$ cat config.mk
export PLATFORM = ihp-sg13g2
export DESIGN_NAME = mem_port_arbiter
export DESIGN_NICKNAME = d
export VERILOG_FILES = /design/src/rtl/mem_port_arbiter.sv
export SDC_FILE = /design/constraint.sdc
export NUM_CORES = 1
export LEC_CHECK = 0
export BUFFER_PORTS_ARGS = -buffer_cell sg13g2_buf_2
export CORE_ASPECT_RATIO = 0.7
export CORE_MARGIN = 18
export CORE_UTILIZATION = 45
export CTS_CLUSTER_DIAMETER = 50
export DETAILED_ROUTE_END_ITERATION = 7
export PLACE_DENSITY = 0.78
export REMOVE_ABC_BUFFERS = 1
export SKIP_LAST_GASP = 1
export SLEW_MARGIN = 20
export SYNTH_ARGS = -nofsm -noshare
export SYNTH_HDL_FRONTEND = slang
export SYNTH_SLANG_ARGS = --single-unit
$ cat constraint.sdc
create_clock -name i_clk -period 1.1 [get_ports i_clk]
set_clock_uncertainty 0.1 [all_clocks]
set_input_delay 0.165 -clock i_clk [delete_from_list [all_inputs] [get_ports i_clk]]
set_output_delay 0.165 -clock i_clk [all_outputs]
set_load 0.005 [all_outputs]
$ cat src/rtl/mem_port_arbiter.sv
// mem_port_arbiter: registered req/gnt arbiter for host (H) and CPU (C) sharing one memory port,
// with read-latency tracking and memory-clear sequencing. Define FAIR_ARB_EN for round-robin arbitration.
module mem_port_arbiter #(
    parameter int AW     = 12,
    parameter int DW     = 32,
    parameter int RD_LAT = 1
) (
    input  logic          i_clk,
    input  logic          i_rst_n,
    input  logic          i_cpu_en,
    input  logic          i_h_req,
    input  logic          i_h_rw,
    input  logic [AW-1:0] i_h_addr,
    input  logic [DW-1:0] i_h_wdata,
    output logic          o_h_gnt,
    output logic          o_h_rvalid,
    output logic [DW-1:0] o_h_rdata,
    input  logic          i_c_req,
    input  logic          i_c_rw,
    input  logic [AW-1:0] i_c_addr,
    input  logic [DW-1:0] i_c_wdata,
    output logic          o_c_gnt,
    output logic          o_c_rvalid,
    output logic [DW-1:0] o_c_rdata,
    input  logic          i_clr_req,
    output logic          o_clr_done,
    output logic          o_mem_en,
    output logic          o_mem_rw,
    output logic [AW-1:0] o_mem_addr,
    output logic [DW-1:0] o_mem_wdata,
    output logic          o_mem_clr,
    input  logic [DW-1:0] i_mem_rdata,
    output logic          o_busy
);
    typedef enum logic [2:0] {S_IDLE, S_ISSUE, S_WAIT, S_RESP, S_CLEAR} state_t;
    state_t     r_state;
    logic       r_owner_c;
    logic [2:0] r_cnt;
    logic       w_c_req;
    logic       w_req;
    logic       w_pick_c;
    assign w_c_req = i_c_req & i_cpu_en;
    assign w_req   = i_h_req | w_c_req;
`ifdef FAIR_ARB_EN
    logic r_prio_c;
    assign w_pick_c = w_c_req & (~i_h_req | r_prio_c);
`else
    assign w_pick_c = w_c_req & ~i_h_req;
`endif
    always_ff @(posedge i_clk or negedge i_rst_n) begin
        if (!i_rst_n) begin
            r_state     <= S_IDLE;
            r_owner_c   <= 1'b0;
            r_cnt       <= '0;
            o_h_gnt     <= 1'b0;
            o_h_rvalid  <= 1'b0;
            o_h_rdata   <= '0;
            o_c_gnt     <= 1'b0;
            o_c_rvalid  <= 1'b0;
            o_c_rdata   <= '0;
            o_clr_done  <= 1'b0;
            o_mem_en    <= 1'b0;
            o_mem_rw    <= 1'b0;
            o_mem_addr  <= '0;
            o_mem_wdata <= '0;
            o_mem_clr   <= 1'b0;
            o_busy      <= 1'b0;
`ifdef FAIR_ARB_EN
            r_prio_c    <= 1'b0;
`endif
        end else begin
            o_h_gnt    <= 1'b0;
            o_c_gnt    <= 1'b0;
            o_h_rvalid <= 1'b0;
            o_c_rvalid <= 1'b0;
            o_mem_en   <= 1'b0;
            o_mem_clr  <= 1'b0;
            o_clr_done <= 1'b0;
            case (r_state)
                S_IDLE: begin
                    if (i_clr_req) begin
                        r_state    <= S_CLEAR;
                        o_mem_clr  <= 1'b1;
                        o_clr_done <= 1'b1;
                        o_busy     <= 1'b1;
                    end else if (w_req) begin
                        // mem_rw/addr/wdata double as the latched request for the whole access
                        r_state     <= S_ISSUE;
                        r_owner_c   <= w_pick_c;
                        o_mem_en    <= 1'b1;
                        o_mem_rw    <= w_pick_c ? i_c_rw : i_h_rw;
                        o_mem_addr  <= w_pick_c ? i_c_addr : i_h_addr;
                        o_mem_wdata <= w_pick_c ? i_c_wdata : i_h_wdata;
                        o_h_gnt     <= ~w_pick_c;
                        o_c_gnt     <= w_pick_c;
                        o_busy      <= 1'b1;
`ifdef FAIR_ARB_EN
                        r_prio_c    <= ~w_pick_c;
`endif
                    end
                end
                S_ISSUE: begin
                    r_state <= o_mem_rw ? S_IDLE : S_WAIT;
                    o_busy  <= ~o_mem_rw;
                    r_cnt   <= 3'(RD_LAT - 1);
                end
                S_WAIT: begin
                    if (r_cnt == 3'd0) begin
                        r_state <= S_RESP;
                        if (r_owner_c) begin
                            o_c_rdata  <= i_mem_rdata;
                            o_c_rvalid <= 1'b1;
                        end else begin
                            o_h_rdata  <= i_mem_rdata;
                            o_h_rvalid <= 1'b1;
                        end
                    end else begin
                        r_cnt <= r_cnt - 3'd1;
                    end
                end
                default: begin
                    r_state <= S_IDLE;
                    o_busy  <= 1'b0;
                end
            endcase
        end
    end
endmodule

Yosys cells after proc, flatten, opt, wreduce, memory -nomap -nowiden
Index checks and enable logic that the tools add are counted.
{"block": "word_totals", "wordCells": 69, "output_inout_bits": 117, "reg_bits": 123}
{"block": "classes", "reduce_logical": 9, "eq_ne": 5, "addsub": 1, "n_bitwise": 9, "n_mux": 30}
{"operator": "$mux 32", "n": 1}
{"operator": "$mux 1", "n": 20}
{"operator": "$mux 12", "n": 1}
{"operator": "$mux 3", "n": 4}
{"operator": "$pmux 3 s3", "n": 1}
{"operator": "$reduce_and 3->1", "n": 3}
{"operator": "$logic_not 3->1", "n": 2}
{"operator": "$not 1->1", "n": 6}
{"operator": "$pmux 3 s2", "n": 1}
{"operator": "$reduce_and 2->1", "n": 3}
{"operator": "$ne 2x2->1 const B", "n": 2}
{"operator": "$eq 3x1->1 const B", "n": 1}
{"operator": "$eq 3x2->1 const B", "n": 1}
{"operator": "$ne 3x3->1 const B", "n": 1}
{"operator": "$pmux 1 s3", "n": 1}
{"operator": "$sub 3x1->3 const B", "n": 1}
{"operator": "$and 1x1->1", "n": 2}
{"operator": "$mux 2", "n": 1}
{"operator": "$reduce_bool 2->1", "n": 1}
{"operator": "$or 1x1->1", "n": 1}

Depth between registers and ports, before layout
Gate-level depths: netlist of run 1.
{"block": "logic_depth", "depth_word": 6, "mapped_depth": 6, "mapped_depth_nobuf": 3}

Least setup slack after synthesis of run 1
Ideal clock, no wire load.
{"block": "synth_timing", "path_type": "register to register", "from": "register r_state[2]", "to": "register o_h_rdata[10]", "path_buffers": 3, "path_slack_ns": -0.047, "period_less_slack_ns": 1.147, "path_stages_with_launch": 7, "t_required_ns": 0.882, "arrival_ns": 0.929, "path_cell_list": "dfrbpq_1 -> buf_16 -> or3_1 -> or4_1 -> buf_8 -> buf_16 -> mux2_1"}
{"block": "synth_between", "elab_chain_len": 2}
{"element": "start: declaration", "line_no": "36", "text": "state_t r_state;"}
{"element": "start signal: assignment", "line_no": "103", "text": "r_state <= o_mem_rw ? S_IDLE : S_WAIT;"}
{"element": "$eq 3x2->1", "line_no": "79", "text": "case (r_state)"}
{"element": "$reduce_and 3->1 (no line)"}
{"element": "end signal: assignment", "line_no": "114", "text": "o_h_rdata <= i_mem_rdata;"}
{"element": "end: declaration", "line_no": "17", "text": "output logic [DW-1:0] o_h_rdata,"}
Every way passes these cells.
A chain may end at the register's enable or synchronous reset.

Final worst setup path of run 1
{"block": "layout_timing", "from": "register r_state[1]", "to": "register o_mem_wdata[20]"}
{"block": "layout_between", "elab_chain_len": 2}
{"element": "$logic_not 3->1", "line_no": "79"}
{"element": "$reduce_and 3->1 (no line)"}
{"element": "end signal: assignment", "line_no": "93", "text": "o_mem_wdata <= w_pick_c ? i_c_wdata : i_h_wdata;"}
{"element": "end: declaration", "line_no": "30", "text": "output logic [DW-1:0] o_mem_wdata,"}
Every way passes these cells.

==> results.md, run 1 <==
- Num CTS Buffers: 49
- Lkg Pwr: 527 nW
- Status: complete, but fails checks
- Final net count: 1163
- Pwr dens: 1300 nW/um2
- Fin worst setup slack: -149 ps
- Number of global-route vias before repair: 6609
- Drc violations: 0
- Final Hold Vio Count: 0
- Yosys warns: 1
- Share of cells above drive strength 1: 36.4%
- Kind of critical path: flip-flop to flip-flop
- Worst vdd ir: 15.8 mV
- R2r worst-path depth: 8
- RSZ-0062 raised after global routing: true
- Inst Count DP: 837
- Period utilisation layout: 114%
- Initial Util: 46.1%
- # diodes: 0
- Routed Wire Length: 34700 um
- Worst-case clock buffer depth: 3
- CP required: 1230 ps
- Maximum fanout along the worst path: 8
- Hold Path Class: input pin to async pin
- Sw frac: 24.5%
- Clock transition at the registers of the reported paths: 30 ps
- CTS tree: built
- Sequential area share after synthesis: 57.8%
- Die Wd: 218 um
- Slew Limit Fails: 0
- Final hold slack: 85.9 ps
- Total gr overflow: 0
- Slew @ Worst Pin: 219 ps
- Clk Latency, worst-skew pair: 360 ps
- Initial antenna violation count: 0
- CTS root buffer: buf_8
- Register area: 6030 um2
- FMAX: 800 MHz
- DRT iter0 DRCs: 595
- Unique masters post-synth: 27
- Clock sinks: 123
- HPWL Detailed: 22300 um
- Failing checks: max-fanout violations, negative setup slack
- Critical Path AT: 1380 ps
- RePlAce Congestion: 0.578
- Die area: 35600 um2
- Footprint of the multi-input gates: 3720 um2
- Max-cap check violation count: 0
- Via density: 6.37
- Max-Slew Margin vs Limit: 91.3%
- Port bufs: 244
- Final instance area: 17800 um2
- Minimum clock period after layout: 1250 ps
- Finish-stage setup viols: 110
- First-pass iteration count of the detailed router: 5
- Core area: 22600 um2
- Gr usage total: 12.4%
- First-pass GRT wire length: 50100 um
- Post-Layout Cell Count: 1038
- Fill cell count: 776
- Comb power frac: 30.6%
- Post-route ant nets: 0
- Io pins: 245
- Startpoint type of the worst setup path: flip-flop
- Clock power share: 26.3%
- Std-Cell Rows: 33
- Crit. End Element: flip-flop
- Synth Area per Inst: 20.1 um2
- H-tree levels: 5
- Internal power: 0.0175 W
- Synthesized flop and latch total: 123
- Placed cell area: 13600 um2
- Flop pwr share: 43.1%
- Cells after synthesis: 518
- Tapcells: 0
- Largest net degree at the start of global routing: 17
- Net Switching: 0.00569 W
- Via count: 6609
- Routed len/inst: 33.4 um
- Max-fanout violation count: 1
- Synthesized cell area: 10400 um2
- Die H: 163 um
- Syn-to-layout area delta: 70.5%
==> registers in the layout (all words and copies together) (netlist names) <==
| name | count |
|---|---|
| o_c_rdata | 32 |
| o_h_rdata | 32 |
| o_mem_wdata | 32 |
| o_mem_addr | 12 |
| r_cnt | 3 |
| r_state | 3 |
| o_busy | 1 |
| o_c_gnt | 1 |
| o_c_rvalid | 1 |
| o_h_gnt | 1 |
| o_h_rvalid | 1 |
| o_mem_clr | 1 |
| o_mem_en | 1 |
| o_mem_rw | 1 |
| r_owner_c | 1 |
==> cell usage after synthesis (all sizes together) <==
| master | count | area (um2) |
|---|---|---|
| nand3b | 1 | 12.7 |
| or2 | 2 | 18.1 |
| a21o | 2 | 25.4 |
| and2 | 1 | 9.07 |
| dfrbpq | 123 | 6030 |
| nand3 | 93 | 844 |
| nor2 | 7 | 50.8 |
| or3 | 1 | 12.7 |
| nand4 | 91 | 991 |
| o21ai | 6 | 54.4 |
| buf | 56 | 653 |
| nor3 | 3 | 34.5 |
| nand2b | 3 | 27.2 |
| inv | 7 | 38.1 |
| or4 | 2 | 29.0 |
| a21oi | 4 | 36.3 |
| nand2 | 46 | 334 |
| nor4 | 4 | 54.4 |
| nor2b | 2 | 21.8 |
| mux2 | 64 | 1160 |
==> stage by stage <==
step / setup WS, ps / utilization, % / power (W) / setup TNS, ps
floorplan: -1640 / - / 0.0120 / -131620
global placement: -74.8 / 59.9 / 0.0154 / -3450
detailed placement: -342 / 60.0 / 0.0157 / -10470
CTS: -61.4 / 77.0 / 0.0224 / -2130
global route: -212 / 78.6 / 0.0241 / -12640
finish: -149 / 78.6 / 0.0232 / -6620
==> logic make-up after synthesis <==
kind of cell | count (synthesis) | share of synthesized area, %
AO/OA/AOI/OAI | 12 | 1.11
buffers and inverters | 63 | 6.63
flip-flops | 123 | 57.8
multiplexers | 64 | 11.1
AND/OR/NAND/NOR | 256 | 23.4
==> final timing paths <==
check | from | to | slack [ps]
max | r_state[1] | o_mem_wdata[20] | -150
min | i_rst_n | o_h_rdata[29] | 90
max reg2reg | r_state[1] | o_mem_wdata[20] | -150
min reg2reg | o_h_rdata[12] | o_h_rdata[12] | 220
max in group asynchronous | i_rst_n | r_cnt[1] | 600
min in group i_clk | i_clr_req | r_owner_c | 120
==> area by class of cell <==
cell class                 instances  share of cell area, %
timing repair buffer             522                   36.4
sequential                       123                   33.9
multi-input combinational        332                   20.9
clock buffer                      49                   8.45
inverter                           7                  0.214
clock inverter                     5                  0.153
==> power by group through the flow <==
stage | Clock (W) | Combinational, W | Sequential [W]
final | 0.00610 | 0.00710 | 0.0100
after global routing | 0.00635 | 0.00756 | 0.0102
after floorplan | 0 | 0.00222 | 0.00976
after CTS | 0.00608 | 0.00637 | 0.00994
after global placement | 0 | 0.00555 | 0.00985
after detailed placement | 0 | 0.00572 | 0.00995
==> worst max-delay path, stage by stage (launching register included) <==
cell,delay [ps]
dfrbpq_2,220
buf_8,90
nor4_2,160
buf_8,150
buf_16,80
buf_16,70
buf_16,70
nand3_1,90
nand4_1,90
==> layer usage <==
layer	track usage (%)	routed length [um]
Metal5	0	24
Metal4	1.56	3010
Metal3	15.9	12500
Metal2	34.9	19200
==> repair_timing <==
item,CTS,global route
hold endpoints to repair,111,0
hold buffers,123,0
setup buffers,23,12
pin swaps,37,41
gates resized for setup,23,31
setup endpoints to repair,104,114
==> cells in the final DEF, fill, tap and decap left out, drive strengths merged <==
cell type	count
buf	448
dlygate4sd3	123
dfrbpq	123
nand3	93
nand4	91
mux2	64
nand2	46
inv	12
nor2	7
o21ai	6
a21oi	4
nor4	4
nand2b	3
nor3	3
or4	2
a21o	2
or2	2
nor2b	2
or3	1
and2	1
nand3b	1
Power figures use the tool's default switching activity.
==> run 2: changes to the inputs <==
- RECOVER_POWER: default -> 25
==> run 2 against run 1 <==
The flow still finishes with violations (max-fanout violations, negative setup slack). First-iteration DRC count shrank 8.9%. Cell count unchanged. Via count up 0.15%. Non-clock buffer count unchanged. Worst hold slack better by 24 ps. Wire length hardly changed.
==> results.md, run 2 (synthesis results as in run 1) <==
- Status: complete, but fails checks
- Failing checks: max-fanout violations, negative setup slack
- Kind of critical path: flip-flop to flip-flop
- Routed Wire Length: 34700 um (about the same)
- Routed len/inst: 33.5 um (about the same)
- Finish-stage setup viols: 110 (unchanged)
- Clk Latency, worst-skew pair: 360 ps (about the same)
- RePlAce Congestion: 0.578 (unchanged)
- Num CTS Buffers: 49 (unchanged)
- CTS tree: built
- Crit. End Element: flip-flop
- Initial Util: 46.1% (unchanged)
- Final Hold Vio Count: 0 (unchanged)
- Final instance area: 17700 um2 (-0.50%)
- HPWL Detailed: 22300 um (unchanged)
- Die H: 163 um (unchanged)
- Fin worst setup slack: -138 ps (+11.0 ps)
- First-pass GRT wire length: 50100 um (unchanged)
- Initial antenna violation count: 0 (unchanged)
- FMAX: 808 MHz (+0.89%)
- Share of cells above drive strength 1: 35.4% (-1.1 points)
- Total gr overflow: 0 (unchanged)
- # diodes: 0 (unchanged)
- Slew Limit Fails: 0 (unchanged)
- Number of global-route vias before repair: 6609 (unchanged)
- Largest net degree at the start of global routing: 17 (unchanged)
- Via density: 6.38 (+0.15%)
- Minimum clock period after layout: 1240 ps (-11.0 ps)
- RSZ-0062 raised after global routing: true
- Critical Path AT: 1370 ps (about the same)
- Port bufs: 244 (unchanged)
- Pwr dens: 1310 nW/um2 (+0.37%)
- Commonest non-fill, non-tap cell in the layout: buf_2
- Die area: 35600 um2 (unchanged)
- Worst vdd ir: 15.8 mV (-0.22%)
- Startpoint type of the worst setup path: flip-flop
- Gr usage total: 12.4% (unchanged)
- Drc violations: 0 (unchanged)
- Die Wd: 218 um (unchanged)
- Io pins: 245 (unchanged)
- Placed cell area: 13600 um2 (unchanged)
- Max-fanout violation count: 1 (unchanged)
- CTS root buffer: buf_8
- Clock sinks: 123 (unchanged)
- Via count: 6619 (+0.15%)
- H-tree levels: 5 (unchanged)
- Tapcells: 0 (unchanged)
- Max-cap check violation count: 0 (unchanged)
- Core area: 22600 um2 (unchanged)
- Lkg Pwr: 528 nW (+0.16%)
- Top Registers: o_c_rdata: 32 flops, o_h_rdata: 32 flops, o_mem_wdata: 32 flops
- Fill cell count: 790 (+1.8%)
- Period utilisation layout: 113% (-1.0 points)
- Post-route ant nets: 0 (unchanged)
- Maximum fanout along the worst path: 8 (unchanged)
- CP required: 1230 ps (about the same)
- Final net count: 1163 (unchanged)
- Final TNS setup: -6060 ps (+558 ps)
- DRT iter0 DRCs: 542 (-8.9%)
- First-pass iteration count of the detailed router: 4 (-1)
- Syn-to-layout area delta: 69.7%
- Clock transition at the registers of the reported paths: 30 ps (about the same)
- Std-Cell Rows: 33 (unchanged)
- Hold Path Class: input pin to flip-flop
- Max-Slew Margin vs Limit: 89.9% (-1.4 points)
- Most frequent cells in the layout: buf_2, dlygate4sd3_1, dfrbpq_1
- Slew @ Worst Pin: 253 ps (+34.1 ps)
- Worst-case clock buffer depth: 3 (unchanged)
-- run 2: cell count changes in the layout (fill, tap and decap cells not counted) --
cell	change
buf_2	-5
buf_8	-4
buf_1	+11
buf_4	-2
-- run 2: stage by stage --
| step | hold slack, ps | utilization (%) | power (W) | setup WS (ps) | cells |
|---|---|---|---|---|---|
| finish | 110 | 78.2 | 0.0232 | -138 | 1038 |
| global route | 126 | 78.2 | 0.0241 | -212 | 1038 |
| CTS | 60.6 | 77.0 | 0.0224 | -61.4 | 1034 |
| detailed placement | 191 | 60.0 | 0.0157 | -342 | 837 |
| global placement | 188 | 59.9 | 0.0154 | -74.8 | 836 |
| floorplan | 124 | - | 0.0120 | -1640 | 462 |
-- run 2: what timing repair did --
action                                 CTS  global route
endpoints found under the hold margin  111             0
resized for setup                       23            31
setup endpoints to repair              104           114
hold buffers                           123             0
pin swaps                               37            41
setup buffers                           23            12
-- run 2: power by group --
part | total [W] | switching, W | internal [W]
Combinational | 0.00708 | 0.00287 | 0.00421
Clock | 0.00610 | 0.00178 | 0.00431
Sequential | 0.0100 | 0.00102 | 0.00897
-- run 2: worst paths after layout --
check / from / endpoint / slack, ps / depth (start not counted)
max: r_state[1] / o_mem_wdata[20] / -140 / 8
min: i_clr_req / r_owner_c / 110 / 5
max reg2reg: r_state[1] / o_mem_wdata[20] / -140 / 8
min reg2reg: o_h_rdata[12] / o_h_rdata[12] / 220 / 1
max in group asynchronous: i_rst_n / o_mem_addr[11] / 340 / 3
min in group asynchronous: i_rst_n / o_h_rdata[27] / 160 / 2
-- run 2: layout make-up --
class	count	area [um2]	share of cell area (%)
sequential	123	6030	34.1
timing repair buffer	522	6380	36.1
multi-input combinational	332	3720	21.0
clock buffer	49	1500	8.50
clock inverter	5	27.2	0.154
inverter	7	38.1	0.215
-- run 2: worst max-delay path, stage by stage (launching register included) --
cell and delay [ps]:
dfrbpq_2 220, buf_8 90, nor4_2 150, buf_8 150, buf_16 80, buf_16 70, buf_16 70, nand3_1 90
nand4_1 90
-- run 2: routing by layer --
metal / vias to the layer above / GRT usage [%] / wire length, um
Metal5: - / 0 / 25
Metal4: 2 / 1.56 / 3040
Metal3: 437 / 15.9 / 12500
Metal2: 3129 / 34.9 / 19100
Metal1: 3051 / - / -
==> run 3: changes to the inputs <==
- CORE_UTILIZATION: 45 -> 40
- PLACE_DENSITY: 0.78 -> 0.7
==> run 3 against run 2 <==
The flow still finishes with violations (max-fanout violations, negative setup slack). Worst hold slack got worse by 89 ps. Critical path depth decreased by 2. Maximum frequency increased by 2.1%. Largest power group unchanged. Utilization decreased by 6.6 points.
==> results.md, run 3 (synthesis results as in run 1) <==
- Status: complete, but fails checks
- Failing checks: max-fanout violations, negative setup slack
- CP required: 1240 ps (about the same)
- Tapcells: 0 (unchanged)
- Minimum clock period after layout: 1210 ps (-24.9 ps)
- Initial Util: 41.0% (-5.1 points)
- First-pass iteration count of the detailed router: 7 (+3)
- Share of cells above drive strength 1: 38.1% (+2.8 points)
- # diodes: 0 (unchanged)
- H-tree levels: 5 (unchanged)
- Maximum fanout along the worst path: 8 (unchanged)
- Via count: 6556 (-0.95%)
- Max-Slew Margin vs Limit: 90.4% (+0.48 points)
- Placed cell area: 13600 um2 (+0.35%)
- Hold Path Class: input pin to flip-flop
- Clk Latency, worst-skew pair: 360 ps (about the same)
- Post-route ant nets: 0 (unchanged)
- Core area: 25500 um2 (+13%)
- Max-cap check violation count: 0 (unchanged)
- Drc violations: 0 (unchanged)
- Clock sinks: 123 (unchanged)
- Startpoint type of the worst setup path: flip-flop
- HPWL Detailed: 22900 um (+2.9%)
- Die H: 171 um (+4.7%)
- Total gr overflow: 0 (unchanged)
- DRT iter0 DRCs: 525 (-3.1%)
- CTS root buffer: buf_8
- Std-Cell Rows: 35 (+6.1%)
- Critical Path AT: 1350 ps (-20 ps)
- Crit-path slowest cell: dfrbpq_2
- Initial antenna violation count: 0 (unchanged)
- Number of global-route vias before repair: 6583 (-0.39%)
- Final instance area: 18200 um2 (+3.0%)
- Die area: 39200 um2 (+10%)
- CTS tree: built
- Most frequent cells in the layout: buf_2, dlygate4sd3_1, dfrbpq_1
- Routed len/inst: 32.8 um (-2.1%)
- Slew @ Worst Pin: 241 ps (-12.1 ps)
- Port bufs: 244 (unchanged)
- Io pins: 245 (unchanged)
- Lkg Pwr: 680 nW (+29%)
- FMAX: 824 MHz (+2.1%)
- Via density: 6.26 (-1.8%)
- Most used cell, CP: buf_8
- Crit. End Element: flip-flop
- Worst-case clock buffer depth: 3 (unchanged)
- Final Hold Vio Count: 0 (unchanged)
- Clock transition at the registers of the reported paths: 30 ps (about the same)
- Metal4 WL: 2120 um (-30%)
- Num CTS Buffers: 49 (unchanged)
- RePlAce Congestion: 0.564 (-2.4%)
- Worst vdd ir: 24.2 mV (+53%)
- Pwr dens: 1320 nW/um2 (+0.52%)
- Period utilisation layout: 110% (-2.3 points)
- Gr usage total: 11.1% (-1.3 points)
- Largest net degree at the start of global routing: 17 (unchanged)
- Finish-stage setup viols: 95 (-14%)
- Critical-path cell list: buf_8 > nor3_2 > nand4_1 > buf_4 > buf_8 > mux2_1
- Final net count: 1172 (+0.77%)
- Routed Wire Length: 34300 um (-1.3%)
- Top Registers: o_c_rdata: 32 flops, o_h_rdata: 32 flops, o_mem_wdata: 32 flops
- Final TNS setup: -5580 ps (+482 ps)
- Metal2 WL: 19700 um (+3.0%)
- Max-fanout violation count: 1 (unchanged)
- RSZ-0062 raised after global routing: true
- Largest stage delay, worst path: 200 ps (-20 ps)
- Slew Limit Fails: 0 (unchanged)
- Fin worst setup slack: -113 ps (+24.9 ps)
- First-pass GRT wire length: 49700 um (-0.80%)
- Syn-to-layout area delta: 74.7%
- Pre-CTS WS: -101 ps (+242 ps)
- Die Wd: 229 um (+5.1%)
- Commonest non-fill, non-tap cell in the layout: buf_2
- Kind of critical path: flip-flop to flip-flop
- Metal3 WL post-DR: 12500 um (-0.69%)
[run 3: cell types whose count changed in the layout (fill, tap and decap cells not counted), moves of 4 or more]
cell	delta
nand2_1	-20
nand2_2	+20
buf_8	+9
buf_16	+7
buf_4	-4
[run 3: power by group]
group	internal (W)	switching (W)
logic	0.00489	0.00301
clock network	0.00432	0.00177
registers	0.00897	0.00103
total	0.0182	0.00580
[run 3: worst paths after layout]
path / startpoint / slack [ps] / depth (start not counted) / end
setup / recovery: r_state[2] / -110 / 6 / o_c_rdata[21]
hold / removal: i_c_addr[4] / 20 / 3 / o_mem_addr[4]
setup reg to reg: r_state[2] / -110 / 6 / o_c_rdata[21]
hold reg to reg: o_c_rdata[14] / 220 / 1 / o_c_rdata[14]
max in group asynchronous: i_rst_n / 370 / 3 / o_c_rdata[23]
min in group asynchronous: i_rst_n / 140 / 2 / o_h_rvalid
[run 3: metrics by stage]
step / util [%] / hold WS, ps / power (W) / instances
final: 71.6 / 20.9 / 0.0240 / 1047
after global placement: 53.5 / 208 / 0.0155 / 849
after floorplan: - / 124 / 0.0120 / 462
after global routing: 71.6 / 12.4 / 0.0249 / 1047
after CTS: 68.4 / 1.00 / 0.0225 / 1040
after detailed placement: 53.5 / 210 / 0.0158 / 849
[run 3: what timing repair did]
action	CTS	global route
gates resized for setup	24	77
endpoints found under the hold margin	111	0
pin swaps	50	51
setup buffers	15	9
endpoints found under the setup margin	107	111
hold buffers	122	0
[run 3: area by class of cell]
| type | instances | area, um2 |
|---|---|---|
| flip-flops and latches | 123 | 6030 |
| clock buffers | 49 | 1500 |
| inverters | 7 | 38.1 |
| repair buffers | 531 | 6820 |
| clock inverters | 5 | 27.2 |
| fillers | 1004 | 7240 |
| multi-input cells | 332 | 3810 |
[run 3: worst max-delay path: cells and delay by family (launching register included)]
| kind | cells | cell delay, ps |
|---|---|---|
| buffers and inverters | 3 | 360 |
| DFF | 1 | 200 |
| muxes | 1 | 140 |
| and+or+nand+nor | 2 | 290 |
[run 3: layer usage]
layer | up-vias | GRT usage (%) | share of wire [%]
Metal3 | 318 | 14.9 | 36
Metal5 | - | 0 | 0.012
Metal1 | 3075 | - | -
Metal2 | 3161 | 30.6 | 58
Metal4 | 2 | 0.942 | 6.2
